<file path="config.mk">
export PLATFORM = asap7
export DESIGN_NAME = uart_msg_tx
export DESIGN_NICKNAME = d
export VERILOG_FILES = /design/src/rtl/uart_msg_tx.sv
export SDC_FILE = /design/constraint.sdc
export NUM_CORES = 1
export LEC_CHECK = 0
export CORE_MARGIN = 1.5
export CORE_UTILIZATION = 40
export CORNER = BC
export DETAILED_ROUTE_END_ITERATION = 16
export DONT_BUFFER_PORTS = 1
export PLACE_DENSITY_LB_ADDON = 0.1
export SLEW_MARGIN = 40
export SYNTH_ARGS = -nofsm -noshare
export SYNTH_HDL_FRONTEND = slang
export SYNTH_SLANG_ARGS = --single-unit
</file>
<file path="constraint.sdc">
# times in ps, capacitances in fF
create_clock -name clk -period 460 [get_ports clk]
set_input_delay 23 -clock clk [delete_from_list [all_inputs] [get_ports clk]]
set_output_delay 23 -clock clk [all_outputs]
set_load 5 [all_outputs]
</file>
<file path="src/rtl/uart_msg_tx.sv">
// -----------------------------------------------------------------------------
// uart_msg_tx
//
// Push-button triggered UART message transmitter. A rising edge on the
// (asynchronous) button sends a fixed MSG_LEN-byte message from the MSG
// parameter, framed as 8 data bits LSB first, an optional odd/even parity
// bit and one or two stop bits. The baud rate comes from an internal
// divider. With REPEAT=1 the message loops, with GAP_BITS idle bit-times
// between passes, until abort is raised. Abort always lets the character
// on the line finish, so the receiver never sees a truncated frame.
//
// Parameters
//   CLK_HZ, BAUD  clock and line rate; DIV = round(CLK_HZ/BAUD) must be >= 2
//   MSG_LEN, MSG  message length in bytes (>= 1); byte 0 is MSG's top byte
//   PARITY        0 none, 1 odd, 2 even
//   STOP_BITS     1 or 2
//   REPEAT        0 one pass per press, 1 loop until abort
//   GAP_BITS      idle bit-times between passes when REPEAT=1
//
// Ports
//   clk       system clock
//   rst       synchronous, active-high reset
//   btn       raw push-button, asynchronous to clk
//   abort     stop request (level, synchronous to clk)
//   out_tx    UART line, idle high
//   busy      high from the first start bit until the return to IDLE
//   done      one-clk pulse at the end of the last stop bit of a pass
//   byte_idx  index of the byte currently being framed
// -----------------------------------------------------------------------------
module uart_msg_tx #(
  parameter int                   CLK_HZ    = 25000000,
  parameter int                   BAUD      = 9600,
  parameter int                   MSG_LEN   = 11,
  parameter logic [8*MSG_LEN-1:0] MSG       = 88'h69206C696B652046504741,
  parameter int                   PARITY    = 0,
  parameter int                   STOP_BITS = 1,
  parameter int                   REPEAT    = 0,
  parameter int                   GAP_BITS  = 4,
  localparam int                  IDX_W     = (MSG_LEN > 1) ? $clog2(MSG_LEN) : 1
) (
  input  logic             clk,
  input  logic             rst,
  input  logic             btn,
  input  logic             abort,
  output logic             out_tx,
  output logic             busy,
  output logic             done,
  output logic [IDX_W-1:0] byte_idx
);

  // ---------------------------------------------------------------------------
  // Derived constants
  // ---------------------------------------------------------------------------
  // Rounded divider: every bit lasts exactly DIV clocks.
  localparam int DIV      = (CLK_HZ + BAUD / 2) / BAUD;
  localparam int GAP_CLKS = GAP_BITS * DIV;
  localparam int CNT_MAX  = (GAP_CLKS > DIV) ? GAP_CLKS : DIV;
  localparam int CNT_W    = $clog2(CNT_MAX + 1);
  localparam bit HAS_GAP  = (GAP_BITS > 0);

  localparam logic [CNT_W-1:0] BIT_RELOAD = CNT_W'(DIV - 1);
  localparam logic [CNT_W-1:0] GAP_RELOAD = HAS_GAP ? CNT_W'(GAP_CLKS - 1) : '0;
  localparam logic [2:0]       LAST_STOP  = 3'(STOP_BITS - 1);
  localparam logic [IDX_W-1:0] LAST_IDX   = IDX_W'(MSG_LEN - 1);

  typedef enum logic [2:0] {
    S_IDLE,
    S_START,
    S_DATA,
    S_PARITY,
    S_STOP,
    S_GAP
  } state_e;

  // ---------------------------------------------------------------------------
  // Helpers
  // ---------------------------------------------------------------------------
  // Byte idx of the message; shifting left brings the wanted byte to the top.
  function automatic logic [7:0] msg_byte(input logic [IDX_W-1:0] idx);
    logic [8*MSG_LEN-1:0] m;
    m = MSG << (8 * idx);
    return m[8*MSG_LEN-1 -: 8];
  endfunction

  // Odd parity makes the total count of ones odd, hence the inverted XOR.
  function automatic logic parity_of(input logic [7:0] b);
    return (PARITY == 1) ? ~^b : ^b;
  endfunction

  // ---------------------------------------------------------------------------
  // State
  // ---------------------------------------------------------------------------
  state_e           state_q,     state_d;
  logic [CNT_W-1:0] cnt_q,       cnt_d;
  logic [2:0]       bit_q,       bit_d;
  logic [7:0]       shift_q,     shift_d;
  logic [IDX_W-1:0] byte_idx_q,  byte_idx_d;
  logic             abort_q,     abort_d;
  logic             abort_pre_q, abort_pre_d;   // abort seen outside STOP
  logic             out_tx_q,    out_tx_d;
  logic             busy_q,      busy_d;
  logic             done_q,      done_d;
  logic             s0_q, s1_q, s2_q;

  logic             start;
  logic             tick;
  logic             abort_now;
  logic             last_byte;
  logic             load_start;
  logic [IDX_W-1:0] load_idx;
  logic             go_idle;

  // s0/s1 resynchronise the raw button; s2 is one cycle older for the edge.
  assign start     = s1_q & ~s2_q;
  assign tick      = (cnt_q == '0);
  assign abort_now = abort_q | abort;
  assign last_byte = (MSG_LEN == 1) ? 1'b1 : (byte_idx_q == LAST_IDX);

  // ---------------------------------------------------------------------------
  // Next-state and output logic
  // ---------------------------------------------------------------------------
  always_comb begin
    // NOTE: every variable gets a default here so no path can infer a latch.
    state_d     = state_q;
    cnt_d       = cnt_q;
    bit_d       = bit_q;
    shift_d     = shift_q;
    byte_idx_d  = byte_idx_q;
    abort_d     = abort_q;
    abort_pre_d = abort_pre_q;
    out_tx_d    = out_tx_q;
    busy_d      = busy_q;
    done_d      = 1'b0;
    load_start  = 1'b0;
    load_idx    = '0;
    go_idle     = 1'b0;

    // While busy the bit timer runs and abort is latched until IDLE.
    if (state_q != S_IDLE) begin
      cnt_d   = cnt_q - CNT_W'(1);
      abort_d = abort_now;
      if (abort && (state_q != S_STOP)) begin
        abort_pre_d = 1'b1;
      end
    end

    unique case (state_q)
      S_IDLE: begin
        out_tx_d = 1'b1;
        busy_d   = 1'b0;
        // Abort is not looked at here, so start wins over a same-cycle abort.
        if (start) begin
          load_start  = 1'b1;
          load_idx    = '0;
          abort_d     = 1'b0;
          abort_pre_d = 1'b0;
        end
      end

      S_START: begin
        if (tick) begin
          state_d  = S_DATA;
          cnt_d    = BIT_RELOAD;
          bit_d    = '0;
          out_tx_d = shift_q[0];
        end
      end

      // shift_q[0] is always the bit currently on the line.
      S_DATA: begin
        if (tick) begin
          cnt_d = BIT_RELOAD;
          if (bit_q == 3'd7) begin
            bit_d = '0;
            if (PARITY != 0) begin
              state_d  = S_PARITY;
              out_tx_d = parity_of(msg_byte(byte_idx_q));
            end else begin
              state_d  = S_STOP;
              out_tx_d = 1'b1;
            end
          end else begin
            bit_d    = bit_q + 3'd1;
            shift_d  = {1'b0, shift_q[7:1]};
            out_tx_d = shift_q[1];
          end
        end
      end

      S_PARITY: begin
        if (tick) begin
          state_d  = S_STOP;
          cnt_d    = BIT_RELOAD;
          bit_d    = '0;
          out_tx_d = 1'b1;
        end
      end

      S_STOP: begin
        if (tick) begin
          if (bit_q == LAST_STOP) begin
            if (abort_now) begin
              // An abort that only arrived during the final byte's stop bits
              // still lets that pass count as complete.
              if (last_byte && !abort_pre_q) begin
                done_d = 1'b1;
              end
              go_idle = 1'b1;
            end else if (!last_byte) begin
              load_start = 1'b1;
              load_idx   = byte_idx_q + IDX_W'(1);
            end else begin
              done_d = 1'b1;
              if (REPEAT != 0) begin
                if (HAS_GAP) begin
                  state_d  = S_GAP;
                  cnt_d    = GAP_RELOAD;
                  out_tx_d = 1'b1;
                end else begin
                  load_start = 1'b1;
                  load_idx   = '0;
                end
              end else begin
                go_idle = 1'b1;
              end
            end
          end else begin
            bit_d = bit_q + 3'd1;
            cnt_d = BIT_RELOAD;
          end
        end
      end

      S_GAP: begin
        if (tick) begin
          if (abort_now) begin
            go_idle = 1'b1;
          end else begin
            load_start = 1'b1;
            load_idx   = '0;
          end
        end
      end

      default: go_idle = 1'b1;
    endcase

    // Common START entry: fetch the byte and put the start bit on the line.
    if (load_start) begin
      state_d    = S_START;
      byte_idx_d = load_idx;
      shift_d    = msg_byte(load_idx);
      cnt_d      = BIT_RELOAD;
      bit_d      = '0;
      out_tx_d   = 1'b0;
      busy_d     = 1'b1;
    end

    if (go_idle) begin
      state_d     = S_IDLE;
      byte_idx_d  = '0;
      cnt_d       = '0;
      bit_d       = '0;
      out_tx_d    = 1'b1;
      busy_d      = 1'b0;
      abort_d     = 1'b0;
      abort_pre_d = 1'b0;
    end
  end

  // ---------------------------------------------------------------------------
  // Registers
  // ---------------------------------------------------------------------------
  // NOTE: reset is synchronous, so it is tested inside the clocked block
  // rather than listed in the sensitivity list.
  always_ff @(posedge clk) begin
    if (rst) begin
      // NOTE: sequential state uses non-blocking assignments so every flop
      // samples the pre-edge value of every other flop.
      state_q     <= S_IDLE;
      cnt_q       <= '0;
      bit_q       <= '0;
      shift_q     <= '0;
      byte_idx_q  <= '0;
      abort_q     <= 1'b0;
      abort_pre_q <= 1'b0;
      out_tx_q    <= 1'b1;
      busy_q      <= 1'b0;
      done_q      <= 1'b0;
      s0_q        <= 1'b0;
      s1_q        <= 1'b0;
      s2_q        <= 1'b0;
    end else begin
      state_q     <= state_d;
      cnt_q       <= cnt_d;
      bit_q       <= bit_d;
      shift_q     <= shift_d;
      byte_idx_q  <= byte_idx_d;
      abort_q     <= abort_d;
      abort_pre_q <= abort_pre_d;
      out_tx_q    <= out_tx_d;
      busy_q      <= busy_d;
      done_q      <= done_d;
      s0_q        <= btn;
      s1_q        <= s0_q;
      s2_q        <= s1_q;
    end
  end

  assign out_tx   = out_tx_q;
  assign busy     = busy_q;
  assign done     = done_q;
  assign byte_idx = byte_idx_q;

endmodule

</file>
==> results of run 1 <==
## report_power, final
part | switching [mW] | internal (mW) | leakage [nW]
Combinational | 0.0585 | 0.0530 | 15.8
Clock | 0.0483 | 0.0328 | 0.576
Sequential | 0.0130 | 0.146 | 6.36
Total | 0.120 | 0.232 | 22.8
## synthesized netlist by cell type (3+ instances only)
library cell	instances	area share [%]
DFFHQNx1	39	35
AND3x1	27	7.2
OA21x2	22	6.8
INVx1	18	2.4
AO21x1	15	4.0
AND2x2	14	3.7
NOR2x1	12	3.2
OA211x2	10	3.6
XNOR2x2	10	4.9
AND4x1	9	2.8
AOI21x1	9	3.2
OR3x1	8	2.1
NAND2x1	6	1.6
OAI21x1	5	1.8
AND5x1	4	1.4
AOI211x1	4	2.1
BUFx2	4	0.89
BUFx6f	4	1.8
NAND3x1	4	2.0
AND2x4	3	1.3
BUFx3	3	0.80
NOR2x2	3	1.3
OR4x1	3	0.93
## placed cells by master, fill, tap and decap left out, drive strengths merged
cell / n
OAI21: 5
INV: 24
BUF: 13
OR4: 3
OR3: 8
AO32: 2
NAND3: 4
AND5: 4
OA33: 1
AND4: 9
AOI211: 4
AND2: 17
NAND2: 7
AO21: 17
MAJ: 1
XOR2: 1
OA22: 1
XNOR2: 10
OA21: 22
OA211: 10
DFFHQN: 39
NOR3: 1
AND3: 27
AOI21: 9
NOR2: 15
## per-stage QoR
step / cell area, sq um / worst slack, ps
2_1_floorplan: 32.8 / 230
6_report: 34.9 / 192
3_3_place_gp: 33.6 / 197
4_1_cts: 34.8 / 192
5_1_grt: 34.9 / 184
3_5_place_dp: 33.6 / 191
## cell families after synthesis
kind of cell / synth area share [%]
and+or+nand+nor: 29.0
buffers and inverters: 6.80
adders and majority gates: 0.400
DFF: 34.7
AOI/OAI and AO/OA: 23.7
xor gates and xnor gates: 5.38
## area by class of cell
class	instances	area, sq um
clock inverters	2	0.175
repair buffers	7	0.510
fillers	421	45.5
clock buffers	6	0.598
flip-flops and latches	39	11.4
well taps	66	1.92
inverters	22	1.09
multi-input cells	178	19.2
## layer usage
layer | track usage (%) | vias up | part of all wire (%)
M7 | 0 | - | 0
M6 | 0 | 0 | 0
M5 | 1.34 | 0 | 1.6
M4 | 1.57 | 14 | 6.3
M3 | 9.25 | 80 | 46
M2 | 13.0 | 1246 | 46
M1 | - | 891 | -
## state kept, by name, summed over array words and instances (netlist names), 3 cells and up
register,count
bit_q,3
state_q,3
shift_q,7
byte_idx,4
cnt_q,14
## final timing paths
check,slack (ps),to,start
max,192,cnt_q[8]$_SDFF_PP0_,cnt_q[9]$_SDFF_PP0_
min,2,abort_pre_q$_SDFF_PP0_,rst
max reg2reg,192,cnt_q[8]$_SDFF_PP0_,cnt_q[9]$_SDFF_PP0_
min reg2reg,35,s1_q$_SDFF_PP0_,s0_q$_SDFF_PP0_
## timing repair
action | in CTS | in global routing
hold endpoints to repair | 9 | 1
hold buffers | 6 | 1
setup buffers | 0 | 0
gates resized for setup | 0 | 0
==> impl_metrics.env, run 1 <==
export IMPL_status="finished clean"
export IMPL_fin_util_pct=43.4
export IMPL_clock_latency_ps=41
export IMPL_period_needed_ps=268
export IMPL_nNetsFinal=257
export IMPL_vias=2231
export IMPL_dp_hpwl_um=450
export IMPL_fmax_mhz=3730
export IMPL_crit_family="simple AND/OR/NAND/NOR gates"
export IMPL_drive_gt1_share_pct=35.0
export IMPL_path_depth=6
export IMPL_start_util_pct=40.8
export IMPL_clkSinkCount=39
export IMPL_gr_total_overflow=0
export IMPL_timing_hold_ws_ps=1.75
export IMPL_htree_levels=2
export IMPL_cts_root_buffer="BUFx2"
export IMPL_drtIter0Drc=84
export IMPL_cts_buffers=5
export IMPL_synthArstFlopShare_pct=0
export IMPL_fp_dieW_um=12.1
export IMPL_yosysWarnings=1
export IMPL_min_period_over_period_pct=58.2
export IMPL_wl_m3_um=285
export IMPL_synth_avg_cell_area_sq_um=0.131
export IMPL_end_kind="flip-flop"
export IMPL_fin_total_pwr_uw=352
export IMPL_synthToLayoutAreaGrowth_pct=6.32
export IMPL_path_buf_inv=0
export IMPL_ys_seq_area_share_pct=34.7
export IMPL_final_max_slew_violation_count=0
export IMPL_cts_tree="done"
export IMPL_leakage_nw=22.8
export IMPL_cp_max_fo=12
export IMPL_dr_pass1_iters=2
export IMPL_clkTransAtPathRegs_ps=30
export IMPL_max_cap_violations=0
export IMPL_placementRows=33
export IMPL_wl_m4_um=39
export IMPL_synth_distinct_cells=34
export IMPL_synthFlopType="DFFHQNx1"
export IMPL_die_height_um=12.1
export IMPL_clock_skew_ps=3.87
export IMPL_worst_pin_slew_ps=85.4
export IMPL_dieArea_sq_um=145
export IMPL_cp_start_kind="flip-flop"
export IMPL_synth_area_sq_um=32.8
export IMPL_max_stage_delay_ps=56
export IMPL_via_per_inst=6.97
export IMPL_ioPinCount=11
export IMPL_relSlewSlack_pct=73.3
export IMPL_hold_viol=0
export IMPL_hold_class="in -> reg"
export IMPL_synthCells=250
export IMPL_grt_pass1_wl_um=981
export IMPL_grt_max_degree=18
export IMPL_io_buffers=0
export IMPL_p_per_area_mw_per_mm2=10100
export IMPL_setup_tns_ps=0
export IMPL_critPathArrivalTime_ps=309
export IMPL_grt_pass1_vias=1995
export IMPL_gp_congestion=0.556
export IMPL_synth_seq_cells=39
export IMPL_grt_use_total_pct=5.16
export IMPL_rr_worst_depth=6
export IMPL_vdd_ir_drop_max_mv=2.98
export IMPL_diodes=0
export IMPL_dp_cells=305
export IMPL_drcViolationCount=0
export IMPL_rsz0062_at_grt="false"
export IMPL_core_area_sq_um=80.4
export IMPL_cp_required_ps=502
export IMPL_cp_cell_sequence="AND4x1, AND4x1, AO21x1, AO21x1, NOR3x2, AND2x2"
export IMPL_worstHoldPathCells=2
export IMPL_finalNonFillerCells=320
export IMPL_cpMaxStageDelayCell="DFFHQNx1"
export IMPL_worstSetupPathType="reg -> reg"
export IMPL_setup_viol=0
export IMPL_drt_wl_total_um=618
export IMPL_wire_per_inst_um=1.93
export IMPL_clockBufferDepth=2
export IMPL_synth_nets=254
export IMPL_wl_m2_um=283
export IMPL_ant_nets=0
Power figures use the tool's default switching activity.
==> inputs of run 2 (changes only) <==
Clock period 460 ps to 249 ps, I/O delays scaled along.
==> run 2 against run 1 <==
Clock skew grew 1.3 ps; worst hold slack gained 1.2 ps; global-route usage grew 0.25 points; sequential power grew 81%; fmax grew 14%; register-to-register slack lost 180 ps; worst setup slack lost 180 ps; total power grew 85%; routed wire length grew 3.2%; clock power grew 62%; highest routed layer unchanged.
==> impl_metrics.env, run 2 (synthesis results as in run 1) <==
export IMPL_leakage_nw=25.2
export IMPL_p_int_uw=421
export IMPL_vdd_ir_drop_max_mv=4.18
export IMPL_cts_root_buffer="BUFx2"
export IMPL_combPwrFrac_pct=35.6
export IMPL_p_per_area_mw_per_mm2=17700
export IMPL_busiest_layer="M2"
export IMPL_grt_pass1_vias=2126
export IMPL_ant_nets=0
export IMPL_synthToLayoutAreaGrowth_pct=11.8
export IMPL_die_height_um=12.1
export IMPL_clock_skew_ps=5.16
export IMPL_grt_pass1_wl_um=1040
export IMPL_fin_util_pct=45.6
export IMPL_period_needed_ps=236
export IMPL_fmax_mhz=4240
export IMPL_drive_gt1_share_pct=40.2
export IMPL_ioPinCount=11
export IMPL_crit_family="simple AND/OR/NAND/NOR gates"
export IMPL_grt_use_total_pct=5.41
export IMPL_dr_pass1_iters=3
export IMPL_fin_total_pwr_uw=650
export IMPL_io_buffers=0
export IMPL_critPathArrivalTime_ps=267
export IMPL_drtIter0Drc=48
export IMPL_switchingPower_uw=229
export IMPL_cts_tree="done"
export IMPL_rsz0062_at_grt="false"
export IMPL_diodes=0
export IMPL_end_kind="flip-flop"
export IMPL_clock_latency_ps=42
export IMPL_worst_pin_slew_ps=65.1
export IMPL_cp_required_ps=280
export IMPL_status="finished clean"
export IMPL_relSlewSlack_pct=79.7
export IMPL_fp_dieW_um=12.1
export IMPL_vias=2313
export IMPL_hold_class="in -> reg"
export IMPL_setup_tns_ps=0
export IMPL_cp_cell_sequence="INVx3, OR4x1, AO21x1, NAND3x1, NAND2x2, OA211x2, AOI211x1"
export IMPL_hold_viol=0
export IMPL_clockPowerShare_pct=20.2
export IMPL_placementRows=33
export IMPL_clockBufferDepth=2
export IMPL_min_period_over_period_pct=94.8
export IMPL_drcViolationCount=0
export IMPL_dp_hpwl_um=465
export IMPL_gr_total_overflow=0
export IMPL_cpMaxStageDelayCell="DFFHQNx1"
export IMPL_setup_viol=0
export IMPL_top_register="cnt_q"
export IMPL_cp_start_kind="flip-flop"
export IMPL_worstSetupPathType="reg -> reg"
export IMPL_largest_reg_flops=14
export IMPL_final_max_slew_violation_count=0
export IMPL_core_area_sq_um=80.4
export IMPL_final_cell_mix="DFFHQNx1, AND3x1, OA21x2"
export IMPL_path_buf_inv=1
export IMPL_cp_max_fo=17
export IMPL_clkTransAtPathRegs_ps=33
export IMPL_nNetsFinal=279
export IMPL_dieArea_sq_um=145
export IMPL_grt_max_degree=18
export IMPL_cts_buffers=5
export IMPL_wire_per_inst_um=1.87
export IMPL_clkSinkCount=39
export IMPL_max_cap_violations=0
export IMPL_start_util_pct=40.8
export IMPL_cts_setup_buffers=0
export IMPL_via_per_inst=6.76
export IMPL_use_m3_pct=9.54
export IMPL_drt_wl_total_um=638
export IMPL_final_common_cell="DFFHQNx1"
export IMPL_p_seq_share_pct=44.2
export IMPL_grt_use_m2_pct=14.0
export IMPL_use_m4_pct=1.84
export IMPL_htree_levels=2
export IMPL_swShare_pct=35.2
export IMPL_max_stage_delay_ps=57
export IMPL_gp_congestion=0.542
[run 2: area by class of cell]
type / instances / area, sq um
clock buffer: 5 / 0.365
clock inverter: 3 / 0.292
fill: 421 / 43.7
inverter: 22 / 1.09
multi-input combinational: 178 / 19.2
sequential: 39 / 11.4
tap: 66 / 1.92
timing repair buffer: 29 / 2.42
[run 2: power groups by stage]
stage | Clock (mW) | Sequential (mW) | Combinational (mW)
2_1_floorplan | 0 | 0.300 | 0.196
3_3_place_gp | 0 | 0.297 | 0.228
3_5_place_dp | 0 | 0.296 | 0.227
4_1_cts | 0.134 | 0.287 | 0.232
5_1_grt | 0.140 | 0.289 | 0.241
6_report | 0.131 | 0.287 | 0.231
[run 2: path summary, 6_finish.rpt]
kind,from,endpoint,slack [ps],cells after the start
hold / removal,btn,s0_q$_SDFF_PP0_,3,4
setup reg to reg,byte_idx[2]$_SDFFE_PP0P_,shift_q[4]$_SDFFE_PP0P_,13,7
hold reg to reg,s0_q$_SDFF_PP0_,s1_q$_SDFF_PP0_,36,1
setup / recovery,byte_idx[2]$_SDFFE_PP0P_,shift_q[4]$_SDFFE_PP0P_,13,7
[run 2: metal layers]
layer	wire (um)	vias up	share of wire, %
M6	0	0	0
M3	287	109	45
M2	280	1256	44
M4	60	13	9.4
M1	-	935	-
M7	0	-	0
M5	10	0	1.6
[run 2: what timing repair did]
item / 4_1_cts / 5_1_grt
hold endpoints to repair: 21 / 1
gates resized for setup: 0 / 0
hold buffers: 7 / 1
[run 2: through the flow]
stage	hold slack (ps)	instances	cell area, sq um	setup WS [ps]
floorplan	14.6	250	32.8	18.5
global placement	9.18	326	35.4	19.1
detailed placement	9.06	326	35.4	18.7
CTS	0.236	341	36.6	13.2
global route	1.97	342	36.7	6.66
finish	2.96	342	36.7	13.1
[run 2: worst reg2reg max path: stages, from the launching register on]
cell and delay (ps):
DFFHQNx1 57, INVx3 8, OR4x1 34, AO21x1 25, NAND3x1 24, NAND2x2 30, OA211x2 36, AOI211x1 11
==> inputs of run 3 (changes only) <==
Settings changed: ABC_AREA set to 1.
==> run 3 against run 2 <==
Synthesized area grew 11%; cell area is 8.6% higher; worst hold slack gained 1.6 ps; final cell count rose by 12%; sequential power is 14% higher; clock power grew 24%; total power rose by 36%; critical endpoint is now shift_q[3]$_SDFFE_PP0P_; largest power group is now combinational logic.
==> impl_metrics.env, run 3 <==
export IMPL_hold_class="in -> reg"
export IMPL_synthToLayoutAreaGrowth_pct=9.68
export IMPL_clock_skew_ps=4.03
export IMPL_synthArstFlopShare_pct=0
export IMPL_design_area_sq_um=39.8
export IMPL_htree_levels=2
export IMPL_leakage_nw=26.0
export IMPL_vias=2316
export IMPL_yosys_top_cells_area="DFFHQNx1, NAND2x1, AOI21x1"
export IMPL_ant_nets=0
export IMPL_cts_tree="done"
export IMPL_top_register="cnt_q"
export IMPL_final_cell_mix="INVx1, DFFHQNx1, NAND2x1"
export IMPL_cp_max_fo=7
export IMPL_dp_hpwl_um=492
export IMPL_die_height_um=12.5
export IMPL_core_area_sq_um=87.2
export IMPL_max_cap_violations=0
export IMPL_synth_area_sq_um=36.3
export IMPL_netlist_area_leader_share_pct=31.3
export IMPL_setup_tns_ps=0
export IMPL_cp_start_kind="flip-flop"
export IMPL_ioPinCount=11
export IMPL_end_kind="flip-flop"
export IMPL_cp_startpoint="state_q[1]$_SDFFE_PP0P_"
export IMPL_max_stage_delay_ps=59
export IMPL_io_buffers=0
export IMPL_fmax_mhz=4250
export IMPL_worst_pin_slew_ps=66.6
export IMPL_cpMostUsedCell="NAND2x1"
export IMPL_timing_hold_ws_ps=4.52
export IMPL_final_max_slew_violation_count=0
export IMPL_crit_family="simple AND/OR/NAND/NOR gates"
export IMPL_wire_per_inst_um=1.68
export IMPL_grt_pass1_wl_um=1080
export IMPL_path_buf_inv=1
export IMPL_drt_wl_total_um=642
export IMPL_gp_congestion=0.541
export IMPL_drcViolationCount=0
export IMPL_grt_pass1_vias=2179
export IMPL_setup_viol=0
export IMPL_largest_reg_flops=14
export IMPL_critPathArrivalTime_ps=266
export IMPL_synth_avg_cell_area_sq_um=0.122
export IMPL_cpMaxStageDelayCell="DFFHQNx1"
export IMPL_via_per_inst=6.05
export IMPL_drtIter0Drc=46
export IMPL_dr_pass1_iters=2
export IMPL_synth_distinct_cells=30
export IMPL_status="finished clean"
export IMPL_p_per_area_mw_per_mm2=22200
export IMPL_vdd_ir_drop_max_mv=4.42
export IMPL_synth_nets=302
export IMPL_cp_required_ps=280
export IMPL_place_area_sq_um=38.4
export IMPL_synth_top_area_cell="DFFHQNx1"
export IMPL_start_util_pct=41.6
export IMPL_drive_gt1_share_pct=25.1
export IMPL_cp_cell_sequence="NAND2x1, NOR2x1, NAND2x1, NOR3x1, NAND2x1, NAND2x1, INVx2, OAI21x1, AOI21x1"
export IMPL_clockBufferDepth=2
export IMPL_clkTransAtPathRegs_ps=27
export IMPL_hold_viol=0
export IMPL_cts_root_buffer="BUFx2"
export IMPL_grt_use_total_pct=5.37
export IMPL_yosysWarnings=1
export IMPL_ys_seq_area_share_pct=31.3
export IMPL_worstSetupPathType="reg -> reg"
export IMPL_synthFlopType="DFFHQNx1"
export IMPL_clock_latency_ps=40
export IMPL_placementRows=34
export IMPL_dieArea_sq_um=157
export IMPL_nNetsFinal=320
export IMPL_diodes=0
export IMPL_fp_dieW_um=12.5
export IMPL_r2r_start="state_q[1]$_SDFFE_PP0P_"
export IMPL_rsz0062_at_grt="false"
export IMPL_hp_start="abort"
export IMPL_gr_total_overflow=0
export IMPL_relSlewSlack_pct=79.2
export IMPL_synth_seq_cells=39
export IMPL_fillers=447
export IMPL_min_period_over_period_pct=94.5
export IMPL_period_needed_ps=235
export IMPL_clkSinkCount=39
export IMPL_cts_buffers=5
export IMPL_grt_max_degree=17
export IMPL_synth_common_cells="DFFHQNx1, INVx1, NAND2x1, NOR2x1"
export IMPL_synthCells=298
[run 3: changes by cell type after synthesis, sizes merged, moves of 15 or more]
cell   before  now
INV        22   44
OA21       22    6
AOI21       9   24
NAND2       7   45
AND3       27   12
OAI21       5   24
NOR2       15   33
[run 3: layout make-up]
class / instances / area (sq um) / area share, %
clock buffer: 6 / 0.802 / 2.01
inverter: 44 / 2.06 / 5.16
multi-input combinational: 205 / 21.8 / 54.8
sequential: 39 / 11.4 / 28.6
tap: 68 / 1.98 / 4.98
timing repair buffer: 21 / 1.78 / 4.47
[run 3: kinds of logic after synthesis]
| logic type | count (synthesis) | synth area share (%) |
|---|---|---|
| XOR/XNOR | 11 | 4.86 |
| AO/OA/AOI/OAI | 73 | 22.0 |
| AND/OR/NAND/NOR | 121 | 33.2 |
| flip-flops | 39 | 31.3 |
| buffers and inverters | 54 | 8.55 |
[run 3: path summary, 6_finish.rpt]
path                              to  slack (ps)  cells past startpoint
max          shift_q[3]$_SDFFE_PP0P_          14                      9
min           abort_pre_q$_SDFF_PP0_           5                      3
min reg2reg          s1_q$_SDFF_PP0_          34                      1
max reg2reg  shift_q[3]$_SDFFE_PP0P_          14                      9
[run 3: through the flow]
step	utilization, %	worst slack, ps	std cells	power (mW)
after detailed placement	44.1	15.4	369	0.726
after global placement	44.1	13.5	369	0.725
after floorplan	-	28.2	298	0.693
final	45.6	13.6	383	0.882
after global routing	45.6	2.45	383	0.912
after CTS	45.6	14.7	383	0.885
[run 3: routing by layer]
| metal | routed length [um] | share of wire, % | vias up | global-route usage [%] |
|---|---|---|---|---|
| M5 | 8 | 1.2 | 0 | 1.04 |
| M2 | 326 | 51 | 1261 | 14.4 |
| M7 | 0 | 0 | - | 0 |
| M1 | - | - | 988 | - |
| M3 | 271 | 42 | 58 | 9.21 |
| M6 | 0 | 0 | 0 | 0 |
| M4 | 35 | 5.5 | 9 | 1.58 |
[run 3: power by group]
group | internal [mW] | leakage (nW) | total, mW | switching [mW]
clock | 0.0807 | 0.674 | 0.162 | 0.0817
sequential | 0.293 | 6.36 | 0.327 | 0.0334
combinational | 0.169 | 19.0 | 0.393 | 0.224
total | 0.543 | 26.0 | 0.882 | 0.339
[run 3: tightest hold or removal path: cells and delay by family]
family | cells | cell delay (ps)
and+or+nand+nor | 1 | 19
AOI/OAI and AO/OA | 1 | 15
buffers and inverters | 1 | 11
[run 3: repair_timing]
| action | CTS | global route |
|---|---|---|
| hold buffers | 8 | 0 |
| resized for setup | 0 | 0 |
| setup buffers | 0 | 0 |
| endpoints found under the hold margin | 20 | 0 |
